### src/rtl/io_input_conditioner.sv
// ============================================================================
// io_input_conditioner : sync + debounce of SW/KEY pins, key press/release/sticky
// Rev 1.0
// ============================================================================
`default_nettype none

module io_input_conditioner #(
    parameter int N_SW     = 10,
    parameter int N_KEY    = 4,
    parameter int TICK_DIV = 250,
    parameter int DB_TICKS = 400
) (
    input  logic             i_clk,
    input  logic             i_reset,
    input  logic [N_SW-1:0]  i_sw_raw,
    input  logic [N_KEY-1:0] i_key_n_raw,
    input  logic [N_KEY-1:0] i_sticky_clr,
    output logic [N_SW-1:0]  o_sw_db,
    output logic [N_KEY-1:0] o_key_db,
    output logic [N_KEY-1:0] o_key_press,
    output logic [N_KEY-1:0] o_key_release,
    output logic [N_KEY-1:0] o_key_sticky,
    output logic [31:0]      o_io_sw
);

    localparam int NCH = N_SW + N_KEY;
    localparam int CW  = $clog2(DB_TICKS + 1);

    typedef enum logic {
        STABLE  = 1'b0,
        PENDING = 1'b1
    } ch_state_t;

    logic [N_SW-1:0]  sw_s1, sw_s2;
    logic [N_KEY-1:0] key_s1, key_s2;
    logic [NCH-1:0]   sync_lvl;
    logic [NCH-1:0]   db, db_nxt;
    logic             tick;

    // Keys idle high at the pin, so their synchronisers reset to the released level
    always_ff @(posedge i_clk or negedge i_reset) begin
        if (!i_reset) begin
            sw_s1  <= '0;
            sw_s2  <= '0;
            key_s1 <= '1;
            key_s2 <= '1;
        end else begin
            sw_s1  <= i_sw_raw;
            sw_s2  <= sw_s1;
            key_s1 <= i_key_n_raw;
            key_s2 <= key_s1;
        end
    end

    assign sync_lvl = {~key_s2, sw_s2};

    generate
        if (TICK_DIV == 1) begin : g_tick_const
            assign tick = 1'b1;
        end else begin : g_tick_div
            localparam int PW = $clog2(TICK_DIV);
            logic [PW-1:0] pre;

            always_ff @(posedge i_clk or negedge i_reset) begin
                if (!i_reset) begin
                    pre <= '0;
                end else if (pre == PW'(TICK_DIV - 1)) begin
                    pre <= '0;
                end else begin
                    pre <= pre + 1'b1;
                end
            end

            assign tick = (pre == PW'(TICK_DIV - 1));
        end
    endgenerate

    generate
        for (genvar i = 0; i < NCH; i++) begin : g_ch
            ch_state_t     state;
            logic [CW-1:0] cnt, cnt_nxt;
            logic          db_n;

            always_ff @(posedge i_clk or negedge i_reset) begin
                if (!i_reset) begin
                    cnt <= '0;
                end else begin
                    cnt <= cnt_nxt;
                end
            end

            always_comb begin
                state   = (sync_lvl[i] == db[i]) ? STABLE : PENDING;
                cnt_nxt = '0;
                db_n    = db[i];
                case (state)
                    STABLE: cnt_nxt = '0;
                    PENDING: begin
                        cnt_nxt = cnt;
                        if (tick) begin
                            // Accept on the tick that would complete DB_TICKS
                            if (cnt == CW'(DB_TICKS - 1)) begin
                                db_n    = ~db[i];
                                cnt_nxt = '0;
                            end else begin
                                cnt_nxt = cnt + 1'b1;
                            end
                        end
                    end
                    default: cnt_nxt = '0;
                endcase
            end

            assign db_nxt[i] = db_n;
        end
    endgenerate

    always_ff @(posedge i_clk or negedge i_reset) begin
        if (!i_reset) begin
            db            <= '0;
            o_key_press   <= '0;
            o_key_release <= '0;
            o_key_sticky  <= '0;
        end else begin
            db            <= db_nxt;
            o_key_press   <= db_nxt[NCH-1:N_SW] & ~db[NCH-1:N_SW];
            o_key_release <= ~db_nxt[NCH-1:N_SW] & db[NCH-1:N_SW];
            o_key_sticky  <= (o_key_sticky & ~i_sticky_clr) | o_key_press;
        end
    end

    assign o_sw_db  = db[N_SW-1:0];
    assign o_key_db = db[NCH-1:N_SW];

    generate
        if (NCH < 32) begin : g_pad
            assign o_io_sw = {{(32 - NCH){1'b0}}, db};
        end else begin : g_nopad
            assign o_io_sw = db;
        end
    endgenerate

endmodule

`default_nettype wire
### config.mk
export PLATFORM = ihp-sg13g2
export DESIGN_NAME = io_input_conditioner
export DESIGN_NICKNAME = d
export VERILOG_FILES = /design/src/rtl/io_input_conditioner.sv
export SDC_FILE = /design/constraint.sdc
export NUM_CORES = 1
export LEC_CHECK = 0
export CORE_UTILIZATION = 45
export CTS_BUF_LIST = sg13g2_buf_4 sg13g2_buf_8
export DETAILED_ROUTE_END_ITERATION = 12
export DONT_BUFFER_PORTS = 1
export PLACE_DENSITY = 0.72
export SLEW_MARGIN = 5
export SYNTH_ARGS = -nofsm -noshare
export SYNTH_HDL_FRONTEND = slang
export SYNTH_SLANG_ARGS = --single-unit
### constraint.sdc
create_clock -name i_clk -period 3.5 [get_ports i_clk]
set_clock_uncertainty 0.2 [all_clocks]
set_input_delay 0.175 -clock i_clk [delete_from_list [all_inputs] [get_ports i_clk]]
set_output_delay 0.175 -clock i_clk [all_outputs]
set_load 0.02 [all_outputs]
# [Word-level counts from Yosys, hierarchy flattened]
# Index checks and enable logic that the tools add are counted.
[totals] register_bits=188 latchBits=0 ramBits=0 mem_bits_ro=0 out_inout_bits=58 word_cells=202 memories=0
[classes] addsub=15 n_mul=0 div_mod_pow=0 magnitude_cmp=0 eq_ne=43 shifts=0 muxes=69 bitwise=32 n_reduce_logical=10
[ops] cell="2-to-1 mux 9 bit" count=28
[ops] cell="case mux 9 bit (2 select lines)" count=14
[ops] cell="adder 9 x 1 -> 9 bit (second input constant)" count=14
[ops] cell="equality test 9 bit (second input constant)" count=14
[ops] cell="AND reduction 3 bit" count=10
[ops] cell="!= test 2 bit (second input constant)" count=14
[ops] cell="2-to-1 mux 1 bit" count=26
[ops] cell="NOT 1 bit" count=24
[ops] cell="NOT 4 bit" count=4
[ops] cell="equality test 1 bit" count=14
[ops] cell="AND 4 bit" count=3
[ops] cell="adder 8 x 1 -> 8 bit (second input constant)" count=1
[ops] cell="equality test 8 bit (second input constant)" count=1
[ops] cell="2-to-1 mux 8 bit" count=1
[ops] cell="OR 4 bit" count=1

# [Logic depth before layout (Yosys ltp)]
# Gate-level depths: netlist of the first run.
[logic_depth] ltp_word=6 ltp_mapped=9

# [Least setup slack after synthesis of the first run]
# Ideal clock, no wire load.
[synth_timing] path_kind="reg2reg" start="reg g_tick_div.pre[0]" end="reg g_ch[2].cnt[5]" setup_ps=122 arrival_ps=1064 required_time_ps=3178 path_slack_ps=2114 path_stages_with_launch=9 period_less_slack_ps=1386 path_cell_list="dfrbpq_1 > buf_8 > nand3_1 > buf_4 > or4_1 > buf_4 > buf_4 > nor3_1 > mux2_1"
[synth_between] elab_chain_len=2
[synth_lines] item="start: declaration" line_no="62" text="logic [PW-1:0] pre;"
[synth_lines] item="start signal: assignment" line_no="70" text="pre <= pre + 1'b1;"
[synth_lines] item="equality test 8 bit" line_no="74" text="assign tick = (pre == PW'(TICK_DIV - 1));"
[synth_lines] item="!= test 2 bit (no line)"
[synth_lines] item="end signal: assignment" line_no="88" text="cnt <= cnt_nxt;"
[synth_lines] item="end: declaration" line_no="81" text="logic [CW-1:0] cnt, cnt_nxt;"
# No other way between the ends.
# A chain may end at the register's enable or synchronous reset.

# [Worst setup path in the final report of the first run]
[layout_timing] start="reg g_tick_div.pre[0]" end="reg g_ch[0].cnt[5]"
[layout_between] elab_chain_len=2
[layout_lines] item="equality test 8 bit" line_no="74"
[layout_lines] item="!= test 2 bit (no line)"
[layout_lines] item="end signal: assignment" line_no="88"
[layout_lines] item="end: declaration" line_no="81"
# No other way between the ends.

==> out/results.txt, run 1 <==
run status = finished, violations left
failing checks = hold timing, fanout limit
Setup TNS = 0 ns
HPWL after DPL = 16,100 um
Critical Path Start = g_tick_div.pre[0]
number of H-tree levels = 5
final hold slack = -0.170 ns
R2R Path Start = g_tick_div.pre[0]
Worst Max-Slew Pin Slew = 0.351 ns
synthesized area = 17,800 um2
Overflow after GRT = 0
postcts setup bufs = 0
leading area contributor after synthesis = dfrbpq_1
placer's final routability congestion estimate = 0.480
1st-pass router iterations = 4
Tmin final = 2.06 ns
RSZ-0062 raised after global routing = no
max-slew violations = 0
vias per cell = 6.41
Power Dens Cells = 244 nW/um2
min-delay worst type = primary input to asynchronous set/reset pin
pin count of the biggest net entering global routing = 170
Slew HR = 0.860
worst path cell trace = nand3_1, nor4_2, buf_1, buf_1, buf_1, nand3_1, mux2_1
worst slack at placement = 1.41 ns
final wirelength = 25,000 um
CP most frequent cell = buf_1
drt drc = 0
initial antenna violation count = 0
Post-Layout Cell Count = 1,089
FF-to-FF path depth = 7
Core ar. = 39,100 um2
Std-Cell Rows = 52
WL/cell = 22.9 um
TritonCTS clock tree = done
Die Height = 234 um
pins over their fanout limit = 1
Final setup viols = 0
Post-CTS Hold Fix Bufs = 32
commonest non-fill, non-tap cells in the layout = 188 x dfrbpq_1, 86 x nor2_1, 75 x inv_1
IO buf count = 0
synth top area cells = dfrbpq_1 52%, mux2_1 5.1%, nand4_1 3.7%, nor2_1 3.5%, nand3_1 3.4%
sequential area share after synthesis = 0.517
commonest non-fill, non-tap cell in the layout = dfrbpq_1
Max Fclk = 485 MHz
Clock Tree Root = buf_8
flop-to-flop setup slack = 1.44 ns
Data arrival, critical path = 2.04 ns
clock sinks = 188
number of synthesized register bits = 188
Die ar. = 54,800 um2
Post-DRT Antenna Nets = 0
routed vias = 6,982
CTS Buf Count = 49
CP endpoint kind = flop
startpoint types = flop
Initial Utilization = 0.456
synth warn = 1
final hold vios = 169
# resized after CTS = 0
DP Cell Count = 1,001
DR iter-0 viols = 375
Clk Latency, worst-skew pair = 0.30 ns
Max Cap Viol = 0
crit path max fanout = 8
share of cells above drive strength 1 = 0.0478
setup ws final = 1.44 ns
# IOs = 78
synthesis-to-finish area growth = 6.06%
Clock Path Buffers = 3
Avg Cell Area, Syn = 17.0 um2
num tapcells = 0
first-pass GRT wire length = 42,500 um
All-Layer GR Usage = 0.0616
Setup crit end = g_ch[0].cnt[5]
share of the synthesized area in the top cell type = 0.517
number of global-route vias before repair = 7,214
Yosys cell types = 32
ANT cells = 0
worst endpoint required time = 3.49 ns
nets = 1,107
CP max stage delay = 0.34 ns
Post-Syn Instances = 1,048
Worst R2R End = g_ch[0].cnt[5]
Max stage delay cell, worst path = nor4_2
crit path kind = flop to flop
Die Wd = 234 um
post-route clock period utilization = 0.589
leakage power = 1.36 uW
Max VDD drop = 4310 uV
Reg clk slew, reported paths = 0.03 ns
-- cells by family (layout without fill, tap and decap cells) --
group / Yosys count / after routing / share of synthesized area
flip-flops: 188 / 188 / 0.517
multiplexers: 50 / 50 / 0.0509
other: 1 / 18 / 0.000407
AO/OA/AOI/OAI: 140 / 140 / 0.0788
XOR/XNOR: 38 / 38 / 0.0310
AND/OR/NAND/NOR: 446 / 446 / 0.237
buffers and inverters: 185 / 209 / 0.0850
-- sequential cells by signal, indices dropped and copies added, names as in the netlist --
register        count
db                 14
g_ch.cnt          126
g_tick_div.pre      8
key_s1              4
key_s2              4
o_key_press         4
o_key_release       4
o_key_sticky        4
sw_s1              10
sw_s2              10
-- area by class of cell --
cell class,count,area [um2]
inverters,71,386
clock buffers,49,1160
multi-input cells,674,7090
repair buffers,85,907
clock inverters,4,21.8
tie cells,18,131
flip-flops and latches,188,9210
fillers,2200,20200
-- synthesized netlist by cell type, drive strengths merged --
cell	count
a21oi	53
nand2b	13
nand2	40
nor2b	22
mux2	50
or4	4
nand3	67
a221oi	13
o21ai	55
and4	13
nand4	60
buf	114
a21o	16
nor2	86
or2	3
a22oi	3
and3	13
nor3	47
inv	71
tielo	1
xor2	8
nand3b	18
xnor2	30
dfrbpq	188
or3	16
nor4	5
and2	39
-- power by group --
part           internal [uW]  switching, uW
combinational           29.5           37.0
sequential              2910           5.47
clock                   1030            604
-- worst max-delay path, delay by kind of cell, from the launching register on --
family,cells,cell delay [ns]
simple gates,3,0.70
buf+inv,3,0.65
mux,1,0.16
flops,1,0.24
-- worst min path at each step --
stage                          from  slack (ns)             end
final                       i_reset       -0.17  g_ch[1].cnt[6]
after global routing       sw_s1[9]       0.008        sw_s2[9]
after CTS                  sw_s1[9]       0.004        sw_s2[9]
after detailed placement   sw_s1[2]       -0.02        sw_s2[2]
after global placement     sw_s1[2]       -0.02        sw_s2[2]
after floorplan           key_s1[0]       -0.02       key_s2[0]
-- metrics by stage --
| step | hold WS [ns] | power (uW) | utilization | area [um2] |
|---|---|---|---|---|
| after detailed placement | -0.0158 | 2980 | 0.440 | 17200 |
| after CTS | 0.00353 | 4650 | 0.483 | 18900 |
| after floorplan | -0.0164 | 2970 | - | 17900 |
| after global placement | -0.0159 | 2980 | 0.440 | 17200 |
| final | -0.170 | 4610 | 0.484 | 18900 |
| after global routing | 0.00815 | 4740 | 0.484 | 18900 |
-- layer usage --
layer | up-vias | part of all wire | wire length (um) | global-route usage
Metal2 | 3115 | 0.56 | 14000 | 0.153
Metal4 | 5 | 0.0088 | 220 | 0
Metal3 | 74 | 0.43 | 10700 | 0.0984
Metal5 | - | 0.00040 | 10 | 0
Metal1 | 3788 | - | - | -
(Power assumes the default switching activity.)
==> inputs of run 2 (changes only) <==
--- a/config.mk
+++ b/config.mk
@@ -5,11 +5,12 @@
 export SDC_FILE = /design/constraint.sdc
 export NUM_CORES = 1
 export LEC_CHECK = 0
+export ABC_AREA = 1
 export CORE_UTILIZATION = 45
 export CTS_BUF_LIST = sg13g2_buf_4 sg13g2_buf_8
 export DETAILED_ROUTE_END_ITERATION = 12
 export DONT_BUFFER_PORTS = 1
-export PLACE_DENSITY = 0.72
+export PLACE_DENSITY = 0.75
 export SLEW_MARGIN = 5
 export SYNTH_ARGS = -nofsm -noshare
 export SYNTH_HDL_FRONTEND = slang
==> constraint.sdc (replaced) <==
create_clock -name i_clk -period 1.86 [get_ports i_clk]
set_clock_uncertainty 0.2 [all_clocks]
set_input_delay 0.093 -clock i_clk [delete_from_list [all_inputs] [get_ports i_clk]]
set_output_delay 0.093 -clock i_clk [all_outputs]
set_load 0.02 [all_outputs]
==> out/results.txt, run 2 <==
run status = finished, violations left
failing checks = hold timing, fanout limit
leading area contributor after synthesis = dfrbpq_1
Final setup viols = 0 (unchanged)
postcts setup bufs = 0 (unchanged)
Avg Cell Area, Syn = 16.6 um2 (-2.5%)
Max stage delay cell, worst path = dfrbpq_1
RSZ-0062 raised after global routing = no
number of synthesized register bits = 188 (unchanged)
leakage power = 1.17 uW (-14%)
Data arrival, critical path = 1.52 ns (-0.52 ns)
number of H-tree levels = 5 (unchanged)
Worst Max-Slew Pin Slew = 0.321 ns (-0.0298 ns)
crit path kind = flop to flop
Die ar. = 50,200 um2 (-8.3%)
Die Height = 224 um (-4.2%)
placer's final routability congestion estimate = 0.480 (about the same)
Post-DRT Antenna Nets = 0 (unchanged)
clock sinks = 188 (unchanged)
synthesized area = 16,100 um2 (-9.7%)
Tmin final = 1.55 ns (-0.513 ns)
biggest regs = g_ch.cnt x126, db x14
worst path cell trace = nand2_1, nor2_1, nand2_2, buf_2, buf_1, nor3_2, nand2_1, inv_1, nor2_1, nor3_1
# resized after CTS = 0 (unchanged)
Multi-input gate area = 5710 um2 (-19%)
Clock Path Buffers = 3 (unchanged)
vias per cell = 5.90 (-7.9%)
CP max stage delay = 0.20 ns (-0.14 ns)
Reg with most FFs = g_ch.cnt
synth top area cells = dfrbpq_1 57%, nor2_1 4.9%, nand2_1 4.6%, a21oi_1 4.1%, nor3_1 4.1%
Die Wd = 224 um (-4.2%)
# IOs = 78 (unchanged)
Overflow after GRT = 0 (unchanged)
post-route clock period utilization = 0.832 (+0.243)
pins over their fanout limit = 1 (unchanged)
pin count of the biggest net entering global routing = 189 (+11%)
Largest register FFs = 126 (unchanged)
worst endpoint required time = 1.83 ns (-1.66 ns)
min-delay worst type = primary input to asynchronous set/reset pin
Power Dens Cells = 486 nW/um2 (+99%)
nets = 1,086 (-1.9%)
share of cells above drive strength 1 = 0.114 (+0.0665)
largest delay contributor family on the critical path = simple AND/OR/NAND/NOR gates
first-pass GRT wire length = 37,100 um (-13%)
1st-pass router iterations = 4 (unchanged)
Slew HR = 0.872 (+0.0119)
max-slew violations = 0 (unchanged)
Post-synth top cells = 188 x dfrbpq_1, 109 x inv_1, 109 x nor2_1
Yosys cell types = 32 (unchanged)
final hold vios = 190 (+12%)
crit path max fanout = 8 (unchanged)
startpoint types = flop
Clock Tree Root = buf_8
DR iter-0 viols = 227 (-39%)
number of global-route vias before repair = 6,466 (-10%)
WL/cell = 20.6 um (-10%)
ANT cells = 0 (unchanged)
Primary FF master, synth = dfrbpq_1
Max Fclk = 647 MHz (+33%)
IO buf count = 0 (unchanged)
HPWL after DPL = 14,800 um (-8.5%)
Clk Latency, worst-skew pair = 0.31 ns (about the same)
Post-CTS Hold Fix Bufs = 43 (+34%)
share of the synthesized area in the top cell type = 0.572 (+0.0555)
commonest non-fill, non-tap cell in the layout = dfrbpq_1
routed vias = 6,306 (-9.7%)
All-Layer GR Usage = 0.0592 (-0.00243)
Layout fillers = 1,917 (-13%)
synthesis-to-finish area growth = 10.8%
Max VDD drop = 7910 uV (+84%)
CTS Buf Count = 49 (unchanged)
Post-Syn Instances = 971 (-7.3%)
final hold slack = -0.304 ns (-0.134 ns)
Std-Cell Rows = 49 (-5.8%)
CP endpoint kind = flop
Setup TNS = 0 ns (unchanged)
num tapcells = 0 (unchanged)
synth warn = 1 (unchanged)
Buffers & Inverters on Critical Path = 3 (unchanged)
initial antenna violation count = 0 (unchanged)
Max Cap Viol = 0 (unchanged)
Initial Utilization = 0.461 (+0.00437)
TritonCTS clock tree = done
most numerous cell in the Yosys netlist = dfrbpq_1
sequential area share after synthesis = 0.572 (+0.0555)
drt drc = 0 (unchanged)
commonest non-fill, non-tap cells in the layout = 188 x dfrbpq_1, 113 x inv_1, 109 x nor2_1
FF+latch area = 9210 um2 (unchanged)
Reg clk slew, reported paths = 0.03 ns (about the same)
Core ar. = 34,900 um2 (-11%)
final wirelength = 22,000 um (-12%)
-- run 2: layout make-up --
cell class | instances | area share
Inverter | 120 | 0.0377
Clock inverter | 4 | 0.00122
Tie cell | 18 | 0.00733
Timing Repair Buffer | 74 | 0.0522
Sequential cell | 188 | 0.516
Clock buffer | 49 | 0.0648
Multi-Input combinational cell | 615 | 0.320
-- run 2: worst paths after layout --
path                                   startpoint             end  slack (ns)  depth (start not counted)
min in group i_clk                       sw_s1[3]        sw_s2[3]           0                          0
worst max register to register  g_tick_div.pre[5]  g_ch[6].cnt[6]        0.31                         10
worst min register to register           sw_s1[3]        sw_s2[3]           0                          0
worst max-delay path            g_tick_div.pre[5]  g_ch[6].cnt[6]        0.31                         10
max in group asynchronous                 i_reset        sw_s1[2]        1.57                          0
worst min-delay path                      i_reset       key_s1[2]       -0.30                          0
-- run 2: power by group --
part	total [uW]	switching, uW	internal [uW]
clock network	3030	1100	1930
registers	5480	6.59	5470
logic	147	78.2	68.6
total	8660	1180	7470
-- run 2: stage by stage --
step | util | area (um2) | std cells | power [uW] | setup WS, ns
after floorplan | - | 16200 | 988 | 5610 | 0.623
after global placement | 0.457 | 16000 | 972 | 5610 | 0.358
after detailed placement | 0.457 | 16000 | 972 | 5610 | 0.295
after CTS | 0.510 | 17800 | 1068 | 8720 | 0.311
after global routing | 0.510 | 17800 | 1068 | 8910 | 0.180
final | 0.510 | 17800 | 1068 | 8660 | 0.313
-- run 2: layer usage --
| layer | global-route usage | wire (um) |
|---|---|---|
| Metal5 | 0 | 1 |
| Metal4 | 0.0000868 | 318 |
| Metal3 | 0.0947 | 9450 |
| Metal2 | 0.148 | 12300 |
-- run 2: logic make-up after synthesis --
logic type	synth area share
other	0.000451
AOI/OAI and AO/OA	0.0794
xor gates and xnor gates	0.0253
DFF	0.572
buffers and inverters	0.0724
and+or+nand+nor	0.250
-- run 2: worst reg2reg max path, stage by stage (launching register included) --
cell and delay [ns]:
dfrbpq_1 0.20, nand2_1 0.08, nor2_1 0.09, nand2_2 0.13, buf_2 0.16, buf_1 0.21
nor3_2 0.12, nand2_1 0.09, inv_1 0.05, nor2_1 0.04, nor3_1 0.07
